===== src/rtl/add_seq_ctrl_if.sv =====
// Request/result bundle between a requesting datapath and add_seq_ctrl.
// master drives the operation, slave is the nibble-serial sequencer.
interface add_seq_ctrl_if #(
    parameter int NIBBLES = 4
);
    localparam int W = 4 * NIBBLES;

    logic         start;
    logic         sub;
    logic         cy_in;
    logic [W-1:0] a;
    logic [W-1:0] b;
    logic         busy;
    logic         done;
    logic [W-1:0] sum;
    logic         cout;
    logic         ovf;

    modport master (
        output start, sub, cy_in, a, b,
        input  busy, done, sum, cout, ovf
    );

    modport slave (
        input  start, sub, cy_in, a, b,
        output busy, done, sum, cout, ovf
    );
endinterface


===== src/rtl/add_seq_ctrl.sv =====
// Nibble-serial add/subtract sequencer driving one shared 4-bit ripple slice.
// Operands are latched on start and processed LSB nibble first.
module add4 (
    input  logic [3:0] x,
    input  logic [3:0] y,
    input  logic       cy_in,
    output logic [3:0] s,
    output logic       cy4
);
    logic [4:0] c;

    always_comb begin
        c    = '0;
        s    = '0;
        c[0] = cy_in;
        for (int i = 0; i < 4; i++) begin
            s[i]   = x[i] ^ y[i] ^ c[i];
            c[i+1] = (x[i] & y[i]) | (c[i] & (x[i] ^ y[i]));
        end
    end

    assign cy4 = c[4];
endmodule

module add_seq_ctrl #(
    parameter int NIBBLES = 4
) (
    input logic           clk,
    input logic           rst,
    add_seq_ctrl_if.slave bus
);
    localparam int W  = 4 * NIBBLES;
    localparam int IW = $clog2(NIBBLES);
    localparam logic [IW-1:0] LAST = IW'(NIBBLES - 1);

    typedef enum logic [1:0] {
        IDLE,
        RUN,
        DONE
    } state_t;

    state_t        state;
    logic [IW-1:0] idx;
    logic          carry_reg;
    logic [W-1:0]  a_reg;
    logic [W-1:0]  b_reg;
    logic [W-1:0]  work_reg;
    logic [W-1:0]  work_next;
    logic [3:0]    x_nib;
    logic [3:0]    y_nib;
    logic [3:0]    s;
    logic          cy4;

    assign x_nib = a_reg[idx*4 +: 4];
    assign y_nib = b_reg[idx*4 +: 4];

    add4 u_add4 (
        .x     (x_nib),
        .y     (y_nib),
        .cy_in (carry_reg),
        .s     (s),
        .cy4   (cy4)
    );

    // Work word with the current slice output merged in, so the final
    // nibble can be published in the same edge that leaves RUN.
    always_comb begin
        work_next             = work_reg;
        work_next[idx*4 +: 4] = s;
    end

    always_ff @(posedge clk) begin
        if (rst) begin
            state     <= IDLE;
            idx       <= '0;
            carry_reg <= 1'b0;
            a_reg     <= '0;
            b_reg     <= '0;
            work_reg  <= '0;
            bus.sum   <= '0;
            bus.cout  <= 1'b0;
            bus.ovf   <= 1'b0;
            bus.done  <= 1'b0;
            bus.busy  <= 1'b0;
        end else begin
            unique case (state)
                IDLE: begin
                    bus.done <= 1'b0;
                    if (bus.start) begin
                        a_reg     <= bus.a;
                        b_reg     <= bus.sub ? ~bus.b : bus.b;
                        carry_reg <= bus.cy_in ^ bus.sub;
                        idx       <= '0;
                        bus.busy  <= 1'b1;
                        state     <= RUN;
                    end
                end
                RUN: begin
                    work_reg  <= work_next;
                    carry_reg <= cy4;
                    if (idx == LAST) begin
                        bus.sum  <= work_next;
                        bus.cout <= cy4;
                        bus.ovf  <= (a_reg[W-1] == b_reg[W-1]) &&
                                    (work_next[W-1] != a_reg[W-1]);
                        bus.done <= 1'b1;
                        state    <= DONE;
                    end else begin
                        idx <= idx + IW'(1);
                    end
                end
                DONE: begin
                    bus.done <= 1'b0;
                    bus.busy <= 1'b0;
                    state    <= IDLE;
                end
                default: begin
                    state <= IDLE;
                end
            endcase
        end
    end
endmodule


===== src/flat_wrapper.sv =====
// flat-port wrapper written by rule: the top's interface ports become plain ports
module add_seq_ctrl_flat 
#(
    parameter int NIBBLES = 4
)
  (clk, rst, bus_start, bus_sub, bus_cy_in, bus_a, bus_b, bus_busy, bus_done, bus_sum, bus_cout, bus_ovf);
  add_seq_ctrl_if #(.NIBBLES(NIBBLES)) bus_i ();
  input logic clk;
  input logic rst;
  input wire logic [$bits(bus_i.start)-1:0] bus_start;
  input wire logic [$bits(bus_i.sub)-1:0] bus_sub;
  input wire logic [$bits(bus_i.cy_in)-1:0] bus_cy_in;
  input wire logic [$bits(bus_i.a)-1:0] bus_a;
  input wire logic [$bits(bus_i.b)-1:0] bus_b;
  output wire logic [$bits(bus_i.busy)-1:0] bus_busy;
  output wire logic [$bits(bus_i.done)-1:0] bus_done;
  output wire logic [$bits(bus_i.sum)-1:0] bus_sum;
  output wire logic [$bits(bus_i.cout)-1:0] bus_cout;
  output wire logic [$bits(bus_i.ovf)-1:0] bus_ovf;
  assign bus_i.start = bus_start;
  assign bus_i.sub = bus_sub;
  assign bus_i.cy_in = bus_cy_in;
  assign bus_i.a = bus_a;
  assign bus_i.b = bus_b;
  assign bus_busy = bus_i.busy;
  assign bus_done = bus_i.done;
  assign bus_sum = bus_i.sum;
  assign bus_cout = bus_i.cout;
  assign bus_ovf = bus_i.ovf;
  add_seq_ctrl #(.NIBBLES(NIBBLES)) u_core (.clk(clk), .rst(rst), .bus(bus_i));
endmodule

===== config.mk =====
export PLATFORM = asap7
export DESIGN_NAME = add_seq_ctrl_flat
export DESIGN_NICKNAME = d
export VERILOG_FILES = /design/src/rtl/add_seq_ctrl_if.sv /design/src/rtl/add_seq_ctrl.sv /design/src/flat_wrapper.sv
export SDC_FILE = /design/constraint.sdc
export NUM_CORES = 1
export LEC_CHECK = 0
export BUFFER_PORTS_ARGS = -buffer_cell BUFx2_ASAP7_75t_R
export CAP_MARGIN = 10
export CORE_MARGIN = 2
export CORE_UTILIZATION = 45
export CORNER = BC
export CTS_CLUSTER_SIZE = 30
export DETAILED_ROUTE_END_ITERATION = 8
export GPL_ROUTABILITY_DRIVEN = 0
export PLACE_DENSITY = 0.67
export SYNTH_ARGS = -nofsm -noshare
export SYNTH_HDL_FRONTEND = slang
export SYNTH_SLANG_ARGS = --single-unit

===== constraint.sdc =====
# times in ps, capacitances in fF
create_clock -name clk -period 400 [get_ports clk]
set_clock_uncertainty 10 [all_clocks]
set_input_delay 20 -clock clk [delete_from_list [all_inputs] [get_ports clk]]
set_output_delay 20 -clock clk [all_outputs]
set_load 5 [all_outputs]

==> summary.md, run 1 <==
| Metric | Value |
|---|---|
| Vias in the first global route | `3,003` |
| Unique masters post-synth | `27` |
| Post-Syn Area | `47.8 µm²` |
| Die Y-Extent | `14.3 µm` |
| CP Class | `reg2reg` |
| Total grt overflow | `0` |
| Setup crit end kind | `flip-flop` |
| DRT Pass-1 Iters | `4` |
| Worst-Margin Slew | `243 ps` |
| Flops & latches, synth | `69` |
| Yosys Warn Count | `1` |
| M2 wire length | `367 µm` |
| CTS Sinks | `69` |
| Seq. cell area | `20.1 µm²` |
| Fmax achieved | `2.78 GHz` |
| Max VDD drop | `3470 µV` |
| N_diodes | `0` |
| Die X-Extent | `14.3 µm` |
| CP max-delay cell | `DFFHQNx1` |
| Filler instances | `550` |
| Die ar. | `205 µm²` |
| Synthesized area per cell | `0.133 µm²` |
| Setup bufs post-CTS | `0` |
| Largest net degree at the start of global routing | `63` |
| CP required | `428 ps` |
| Register area share after synthesis | `42.1%` |
| Syn Inst Count | `360` |
| Syn Nets | `401` |
| Top-area cell type share of the netlist area | `42.1%` |
| Initial Util | `46.9%` |
| M4 WL | `71 µm` |
| TritonCTS clock tree | `done` |
| H-tree Lvls | `3` |
| Vias | `3,222` |
| Total Neg Setup Slack | `0 ps` |
| Drc violations | `0` |
| Status | `completed` |
| GRT Util Overall | `5.33%` |
| # IOs | `57` |
| Area Growth Syn to Fin | `18.4%` |
| Fin crit period | `360 ps` |
| Post-route ant nets | `0` |
| Post-layout nets | `481` |
| Most frequent cell after synthesis | `DFFHQNx1` |
| Num CTS Buffers | `9` |
| Top fanout value on the critical path | `20` |
| Commonest cells post-synth | `69 x DFFHQNx1, 68 x OA211x2, 50 x NAND2x1` |
| Fin. max-slew vios | `0` |
| Synth top area cells | `DFFHQNx1 42%, OA211x2 17%, NAND2x1 9.1%, XOR2x2 5.4%, INVx1 4.5%` |
| CTS clk-pin slew, worst paths | `26 ps` |
| Share of layout cells above drive strength 1 | `50.5%` |
| DRT iter0 DRCs | `96` |
| Synth area leader | `DFFHQNx1` |
| CP bufs+invs | `4` |
| # rows | `37` |
| RSZ-0062 raised after global routing | `no` |
| Global-route wire length before repair | `1.44 mm` |
| P_leak | `37.0 nW` |
| Via density | `6.22` |
| Hold Buf Count CTS | `39` |
| Core area | `102 µm²` |
| Multi-input logic area | `22.8 µm²` |
| Max-cap viol count | `0` |
| Family with the most delay on the worst path | `adder cells` |
| Pre-CTS setup slack | `36.0 ps` |
| Clock Tree Buf Depth | `2` |
| Dpl hpwl | `640 µm` |
| Drt total wl | `878 µm` |
| Post-CTS resize count | `0` |
| Slew HR | `23.9%` |
| Worst skew pair latency | `47 ps` |
| Hold WC Path Type | `in2reg` |
| Async set-reset flop share out of synthesis | `0%` |
| Final hold vios | `0` |
| Critical Path, Cell by Cell | `BUFx3 > NAND2x1 > OA211x2 > AO21x1 > FAx1 > INVx1 > FAx1 > INVx1 > FAx1 > INVx1 > AND3x1 > OR3x1 > OA211x2` |
| Final WS setup | `40.1 ps` |
| Startpoint types | `flip-flop` |
| M3 wire length | `400 µm` |
| Most common flop cell mapped by yosys | `DFFHQNx1` |
| Final worst-path cycle share | `90.0%` |
| PD cells | `10,600 mW/mm²` |
| CTS Root Cell | `BUFx2` |
| Setup violators final | `0` |
| CP arrival | `388 ps` |
| Worst path max stage delay | `65 ps` |
| Port Buffers | `56` |
| Drt wl/cell | `1.69 µm` |
[layout make-up]
| class | count | area share [%] |
|---|---|---|
| repair buffers | 99 | 12.9 |
| inverters | 51 | 4.07 |
| well taps | 74 | 3.81 |
| multi-input cells | 210 | 40.3 |
| clock buffers | 14 | 3.25 |
| clock inverters | 1 | 0.129 |
| flip-flops and latches | 69 | 35.5 |
[worst register-to-register path, delay by kind of cell, from the launching register on]
| kind | cells | stage delay [ps] |
|---|---|---|
| buffers and inverters | 4 | 85 |
| AOI/OAI and AO/OA | 3 | 65 |
| and+or+nand+nor | 3 | 43 |
| adders and majority gates | 3 | 84 |
| DFF | 1 | 65 |
[cells in the final DEF, fill, tap and decap left out]
cell type | netlist | routed
BUFx2 | 22 | 105
XNOR2x2 | 1 | 1
BUFx24 | 0 | 2
NAND3x2 | 1 | 1
FAx1 | 4 | 4
INVx3 | 0 | 1
INVx2 | 1 | 1
BUFx3 | 3 | 4
XOR2x2 | 16 | 16
AND3x1 | 3 | 3
DFFHQNx1 | 69 | 69
AOI21x1 | 5 | 5
INVx5 | 1 | 1
AO221x1 | 2 | 2
OA21x2 | 1 | 1
AOI211x1 | 1 | 1
NAND2x1 | 50 | 50
OR3x1 | 1 | 1
AO21x1 | 21 | 21
OAI21x1 | 1 | 1
INVx1 | 49 | 49
AND3x4 | 1 | 1
OA211x2 | 68 | 68
OR4x1 | 4 | 4
OR2x2 | 17 | 17
AND2x2 | 3 | 3
NOR2x1 | 10 | 10
BUFx4f | 1 | 2
[worst paths after layout]
| path | start | endpoint | slack (ps) | depth (start not counted) |
|---|---|---|---|---|
| worst max-delay path | u_core.idx[0] | u_core.bus.ovf | 40 | 13 |
| worst min register to register | u_core.bus.sum[14] | u_core.bus.sum[14] | 27 | 1 |
| worst min-delay path | bus_start | u_core.bus.busy | 5 | 5 |
| worst max register to register | u_core.idx[0] | u_core.bus.ovf | 40 | 13 |
[per-stage QoR]
stage / power, W / area (µm²) / utilization, % / hold slack, ps / std cells
floorplan: 0.000382 / 47.8 / - / 17.9 / 360
global placement: 0.000397 / 51.8 / 50.9 / 26.3 / 464
detailed placement: 0.000398 / 51.8 / 50.9 / 26.5 / 464
CTS: 0.000603 / 56.6 / 55.5 / 3.00 / 518
global route: 0.000618 / 56.6 / 55.5 / 1.94 / 518
finish: 0.000601 / 56.6 / 55.5 / 4.76 / 518
[power by group]
group,leakage [nW],total [W],switching [W],internal (W)
Clock,1.57,0.000205,0.0000929,0.000112
Sequential,11.2,0.000287,0.0000110,0.000276
Combinational,24.2,0.000108,0.0000498,0.0000585
Total,37.0,0.000601,0.000154,0.000447
[logic make-up after synthesis]
logic type,after synthesis,synth area share [%]
AO/OA/AOI/OAI,99,23.1
AND/OR/NAND/NOR,90,17.3
XOR/XNOR,17,5.70
adder cells (fa/ha/maj),4,1.71
buffers and inverters,81,10.2
flip-flops,69,42.1
[routing by layer]
layer / part of all wire, % / global-route usage [%] / up-vias
M3: 46 / 9.77 / 152
M2: 42 / 11.5 / 1695
M4: 8.1 / 2.63 / 37
M6: 0 / 0 / 0
M5: 4.3 / 2.27 / 0
M1: - / - / 1338
M7: 0 / 0 / -
No activity file was read; power rests on OpenSTA's default activity.
==> inputs of run 2 (changes only) <==
CELL_PAD_IN_SITES_DETAIL_PLACEMENT = 0   (was default)
CELL_PAD_IN_SITES_GLOBAL_PLACEMENT = 1   (was default)
PLACE_DENSITY = default   (was 0.67)
PLACE_DENSITY_LB_ADDON = 0.1   (was default)
==> run 2 against run 1 <==
Effect of this change: combinational power barely moved; largest power group unchanged; non-clock buffer count rose by 1; register-to-register slack about the same; fmax grew 0.27%; utilization shrank 0.17 points; critical endpoint unchanged; flip-flop and latch count stayed put; worst setup slack better by 0.96 ps; final cell count increased by 0.39%; die area unchanged; highest routed layer unchanged.
==> summary.md, run 2 (same netlist as run 1, synthesis figures left out) <==
| Metric | Value |
|---|---|
| CP bufs+invs | `4 (unchanged)` |
| Top fanout value on the critical path | `13 (-35%)` |
| Drt wl/cell | `1.68 µm (-1.2%)` |
| Fin. max-slew vios | `0 (unchanged)` |
| Worst skew pair latency | `48 ps (about the same)` |
| Pre-CTS setup slack | `39.2 ps (+3.11 ps)` |
| Core area | `102 µm² (unchanged)` |
| Family with the most delay on the worst path | `adder cells` |
| Min Hold Slack | `3.54 ps (-1.21 ps)` |
| P_leak | `36.8 nW (-0.56%)` |
| M2 wire length | `379 µm (+3.3%)` |
| CTS Sinks | `69 (unchanged)` |
| # IOs | `57 (unchanged)` |
| Post-layout nets | `482 (+0.21%)` |
| H-tree Lvls | `3 (unchanged)` |
| Dpl hpwl | `625 µm (-2.4%)` |
| Fmax achieved | `2.79 GHz (+0.27%)` |
| TritonCTS clock tree | `done` |
| Vias | `3,146 (-2.4%)` |
| DRT Pass-1 Iters | `3 (-1)` |
| Switching share of total power | `27.9% (+2.3 points)` |
| Share of layout cells above drive strength 1 | `50.7% (+0.22 points)` |
| Setup crit end kind | `flip-flop` |
| Final worst-path cycle share | `89.7% (-0.24 points)` |
| Total Neg Setup Slack | `0 ps (unchanged)` |
| Max VDD drop | `3290 µV (-5.1%)` |
| Psw | `0.000161 W (+4.7%)` |
| Startpoint types | `flip-flop` |
| Internal | `0.000417 W (-6.8%)` |
| RSZ-0062 raised after global routing | `no` |
| Post-route ant nets | `0 (unchanged)` |
| Final Core Density | `55.3% (-0.17 points)` |
| Worst-Margin Slew | `249 ps (+5.39 ps)` |
| Hold WC Path Type | `in2reg` |
| Worst path max stage delay | `69 ps (+4 ps)` |
| PD cells | `10,200 mW/mm² (-3.6%)` |
| Clock share of power | `31.5% (-2.7 points)` |
| Combinational fraction of design power | `18.8% (+0.8 points)` |
| Vias in the first global route | `2,879 (-4.1%)` |
| # rows | `37 (unchanged)` |
| Most frequent cells in the layout | `104 x BUFx2, 69 x DFFHQNx1, 68 x OA211x2` |
| Status | `completed` |
| Critical Path, Cell by Cell | `BUFx3 > NAND2x1 > OA211x2 > AO21x1 > FAx1 > INVx1 > FAx1 > INVx1 > FAx1 > INVx1 > AND3x1 > OR3x1 > OA211x2` |
| Total grt overflow | `0 (unchanged)` |
| Via density | `6.05 (-2.7%)` |
| Slew HR | `22.3% (-1.7 points)` |
| Setup violators final | `0 (unchanged)` |
| M3 wire length | `401 µm (+0.25%)` |
| CTS Root Cell | `BUFx2` |
| Final hold vios | `0 (unchanged)` |
| M4 WL | `54 µm (-24%)` |
| CP arrival | `388 ps (about the same)` |
| DRT iter0 DRCs | `134 (+40%)` |
| CP max-delay cell | `DFFHQNx1` |
| Max-cap viol count | `0 (unchanged)` |
| Area Growth Syn to Fin | `18.0%` |
| Num CTS Buffers | `9 (unchanged)` |
| Die ar. | `205 µm² (unchanged)` |
| Fin crit period | `359 ps (-0.959 ps)` |
| Final WS setup | `41.1 ps (+0.959 ps)` |
| CP Class | `reg2reg` |
| Largest net degree at the start of global routing | `63 (unchanged)` |
| Clock Tree Buf Depth | `2 (unchanged)` |
| Global-route wire length before repair | `1.40 mm (-2.4%)` |
| Total Power | `0.000578 W (-3.9%)` |
| Die X-Extent | `14.3 µm (unchanged)` |
| CTS clk-pin slew, worst paths | `27 ps (about the same)` |
| Initial Util | `46.9% (unchanged)` |
| GRT Util Overall | `5.21% (-0.11 points)` |
| Setup bufs post-CTS | `0 (unchanged)` |
| Port Buffers | `56 (unchanged)` |
| Seq pwr share | `49.8% (+2.0 points)` |
| N_diodes | `0 (unchanged)` |
| CP required | `429 ps (about the same)` |
| Filler instances | `584 (+6.2%)` |
| Die Y-Extent | `14.3 µm (unchanged)` |
| Drt total wl | `871 µm (-0.80%)` |
| Most common cell after layout, fill and taps aside | `BUFx2` |
| Drc violations | `0 (unchanged)` |
run 2: cell count changes in the layout (fill, tap and decap cells not counted):
cell    previous run  this run
INVx5              1         2
INVx3              1         3
BUFx3              4         5
BUFx2            105       104
BUFx24             2         1
run 2: power groups by stage:
stage                     Sequential (W)  Clock [W]  Combinational [W]
after floorplan                 0.000295          0          0.0000872
after global placement          0.000298          0           0.000100
after detailed placement        0.000298          0           0.000101
after CTS                       0.000288   0.000185           0.000109
after global routing            0.000288   0.000192           0.000115
final                           0.000287   0.000182           0.000109
run 2: path summary, 6_finish.rpt:
kind	startpoint	end	depth (start not counted)	slack [ps]
max	u_core.idx[0]	u_core.bus.ovf	13	41
min	bus_start	u_core.bus.busy	5	4
max reg2reg	u_core.idx[0]	u_core.bus.ovf	13	41
min reg2reg	u_core.bus.sum[12]	u_core.bus.sum[12]	1	27
run 2: per-layer routing:
layer | share of wire [%] | GRT usage, % | vias to the layer above
M5 | 4.1 | 2.27 | 0
M1 | - | - | 1341
M3 | 46 | 9.78 | 102
M7 | 0 | 0 | -
M4 | 6.2 | 2.08 | 39
M6 | 0 | 0 | 0
M2 | 44 | 11.4 | 1664
run 2: what timing repair did:
item,4_1_cts,5_1_grt
hold buffers,38,1
gates resized for setup,0,0
endpoints found under the hold margin,31,1
run 2: tightest hold or removal path, stage by stage:
cell and delay, ps:
BUFx2 10, BUFx2 16, NAND2x1 7, AO221x1 16, INVx1 5
run 2: layout make-up:
cell class / instances / area (µm²) / area share, %
Sequential cell: 69 / 20.1 / 35.7
Timing Repair Buffer: 100 / 7.36 / 13.0
Tap cell: 74 / 2.16 / 3.82
Clock buffer: 12 / 1.33 / 2.35
Inverter: 51 / 2.30 / 4.08
Multi-Input combinational cell: 210 / 22.8 / 40.5
Clock inverter: 4 / 0.321 / 0.568
run 2: through the flow:
stage                     cell area, µm²  instances
after detailed placement            51.9        465
final                               56.4        520
after CTS                           56.4        519
after floorplan                     47.8        360
after global placement              51.9        465
after global routing                56.4        520
==> inputs of run 3 (changes only) <==
--- a/config.mk
+++ b/config.mk
@@ -17,3 +17,3 @@
 export GPL_ROUTABILITY_DRIVEN = 0
-export PLACE_DENSITY_LB_ADDON = 0.1
+export PLACE_DENSITY = 0.91
 export SYNTH_ARGS = -nofsm -noshare
--- a/constraint.sdc
+++ b/constraint.sdc
@@ -5,2 +5,2 @@
 set_output_delay 20 -clock clk [all_outputs]
-set_load 5 [all_outputs]
+set_load 10 [all_outputs]
==> run 3 against run 2 <==
Effect of this change: design area rose by 0.13%; flip-flop and latch count did not move; fmax fell by 0.39%; sequential share of layout area barely moved; clock power rose by 7%; worst setup slack got worse by 1.4 ps; clock-buffer cell count fell by 1; routed wire length fell by 0.92%; die area did not move.
==> summary.md, run 3 (same netlist as run 1, synthesis figures left out) <==
| Metric | Value |
|---|---|
| Clock Tree Buf Depth | `2 (unchanged)` |
| Dpl hpwl | `629 µm (+0.64%)` |
| Vias | `3,176 (+0.95%)` |
| Drt total wl | `863 µm (-0.92%)` |
| Max-cap viol count | `0 (unchanged)` |
| Largest net degree at the start of global routing | `63 (unchanged)` |
| CP required | `428 ps (about the same)` |
| Global-route wire length before repair | `1.37 mm (-2.2%)` |
| Final WS setup | `39.7 ps (-1.41 ps)` |
| Filler instances | `548 (-6.2%)` |
| Port Buffers | `56 (unchanged)` |
| Setup violators final | `0 (unchanged)` |
| M2 usage | `11.2% (-0.24 points)` |
| Pre-CTS setup slack | `36.6 ps (-2.53 ps)` |
| Min Hold Slack | `3.80 ps (+0.253 ps)` |
| Post-layout nets | `481 (-0.21%)` |
| Fmax achieved | `2.78 GHz (-0.39%)` |
| Die ar. | `205 µm² (unchanged)` |
| Crit path from | `u_core.idx[0]` |
| Drt wl/cell | `1.66 µm (-0.73%)` |
| Origin of the critical flop-to-flop path | `u_core.idx[0]` |
| Core area | `102 µm² (unchanged)` |
| Area Growth Syn to Fin | `18.1%` |
| R2R setup slack | `40 ps (about the same)` |
| Critical Path Sink | `u_core.bus.ovf` |
| CP arrival | `388 ps (about the same)` |
| Final hold vios | `0 (unchanged)` |
| H-tree Lvls | `3 (unchanged)` |
| Total Power | `0.000592 W (+2.4%)` |
| N_diodes | `0 (unchanged)` |
| Fin crit period | `360 ps (+1.41 ps)` |
| P_leak | `36.9 nW (+0.38%)` |
| Total Neg Setup Slack | `0 ps (unchanged)` |
| Top fanout value on the critical path | `13 (unchanged)` |
| Post-route ant nets | `0 (unchanged)` |
| CP Class | `reg2reg` |
| FF-to-FF End | `u_core.bus.ovf` |
| Startpoint types | `flip-flop` |
| DRT iter0 DRCs | `120 (-10%)` |
| GRT Util Overall | `5.04% (-0.17 points)` |
| Max VDD drop | `3600 µV (+9.3%)` |
| Drc violations | `0 (unchanged)` |
| # IOs | `57 (unchanged)` |
| Setup crit end kind | `flip-flop` |
| DRT Pass-1 Iters | `3 (unchanged)` |
| Total grt overflow | `0 (unchanged)` |
| Cells on worst reg2reg path | `13 (unchanged)` |
| Die Y-Extent | `14.3 µm (unchanged)` |
| Hold WC Path Type | `in2reg` |
| Slew HR | `25.6% (+3.4 points)` |
| Most common cell after layout, fill and taps aside | `BUFx2` |
| PD cells | `10,500 mW/mm² (+2.3%)` |
| # rows | `37 (unchanged)` |
| Num CTS Buffers | `9 (unchanged)` |
| Fin. max-slew vios | `0 (unchanged)` |
| Worst skew pair latency | `47 ps (about the same)` |
| Final worst-path cycle share | `90.1% (+0.35 points)` |
| CTS Root Cell | `BUFx2` |
| Status | `completed` |
| CTS clk-pin slew, worst paths | `28 ps (about the same)` |
| Via density | `6.12 (+1.1%)` |
| CTS Sinks | `69 (unchanged)` |
| Vias in the first global route | `2,893 (+0.49%)` |
| Share of layout cells above drive strength 1 | `50.6% (-0.11 points)` |
| Initial Util | `46.9% (unchanged)` |
| RSZ-0062 raised after global routing | `no` |
| GRT busiest layer | `M2` |
| Most frequent cells in the layout | `103 x BUFx2, 69 x DFFHQNx1, 68 x OA211x2` |
| M4 Use GR | `2.14% (+0.057 points)` |
| TritonCTS clock tree | `done` |
| Die X-Extent | `14.3 µm (unchanged)` |
| Worst-Margin Slew | `238 ps (-10.9 ps)` |
| Worst Min Path Start | `bus_a[10]` |
| M3 usage | `9.27% (-0.52 points)` |
run 3: changes by cell type in the layout (fill, tap and decap cells not counted):
cell	before	now
BUFx12	0	1
BUFx2	104	103
BUFx4f	2	0
INVx3	3	2
INVx5	2	3
INVx6	0	1
run 3: timing repair:
| action | CTS | global route |
|---|---|---|
| gates resized for setup | 0 | 0 |
| endpoints found under the hold margin | 31 | 0 |
| setup buffers | 0 | 0 |
| hold buffers | 38 | 0 |
run 3: worst min-delay path by stage:
stage,to,depth (start not counted)
5_1_grt,u_core.a_reg[4],4
3_5_place_dp,u_core.bus.sum[15],1
2_1_floorplan,u_core.carry_reg,2
4_1_cts,u_core.a_reg[10],4
3_3_place_gp,u_core.bus.sum[15],1
6_report,u_core.a_reg[10],4
run 3: layout make-up:
cell class | instances | area [µm²] | share of cell area, %
clock buffer | 11 | 1.33 | 2.35
clock inverter | 5 | 0.467 | 0.826
inverter | 51 | 2.30 | 4.08
multi-input combinational | 210 | 22.8 | 40.4
sequential | 69 | 20.1 | 35.6
tap | 74 | 2.16 | 3.82
timing repair buffer | 99 | 7.29 | 12.9
run 3: metal layers:
layer | wire length (µm) | vias to the layer above
M7 | 0 | -
M6 | 0 | 0
M5 | 34 | 0
M4 | 66 | 35
M3 | 394 | 131
M2 | 367 | 1671
M1 | - | 1339
run 3: worst max-delay path: stages, from the launching register on:
cell and delay [ps]:
DFFHQNx1 72, BUFx3 32, NAND2x1 7, OA211x2 25, AO21x1 21, FAx1 18, INVx1 13, FAx1 17
INVx1 13, FAx1 49, INVx1 22, AND3x1 19, OR3x1 12, OA211x2 19
run 3: through the flow:
step / cells / util [%] / area (µm²)
finish: 519 / 55.4 / 56.5
floorplan: 360 / - / 47.8
global route: 519 / 55.4 / 56.5
global placement: 465 / 50.9 / 51.9
detailed placement: 465 / 50.9 / 51.9
CTS: 519 / 55.4 / 56.5
run 3: report_power, final:
part,internal [W],switching [W]
Combinational,0.0000586,0.0000509
Clock,0.0000897,0.000105
Sequential,0.000277,0.0000110
Total,0.000425,0.000167
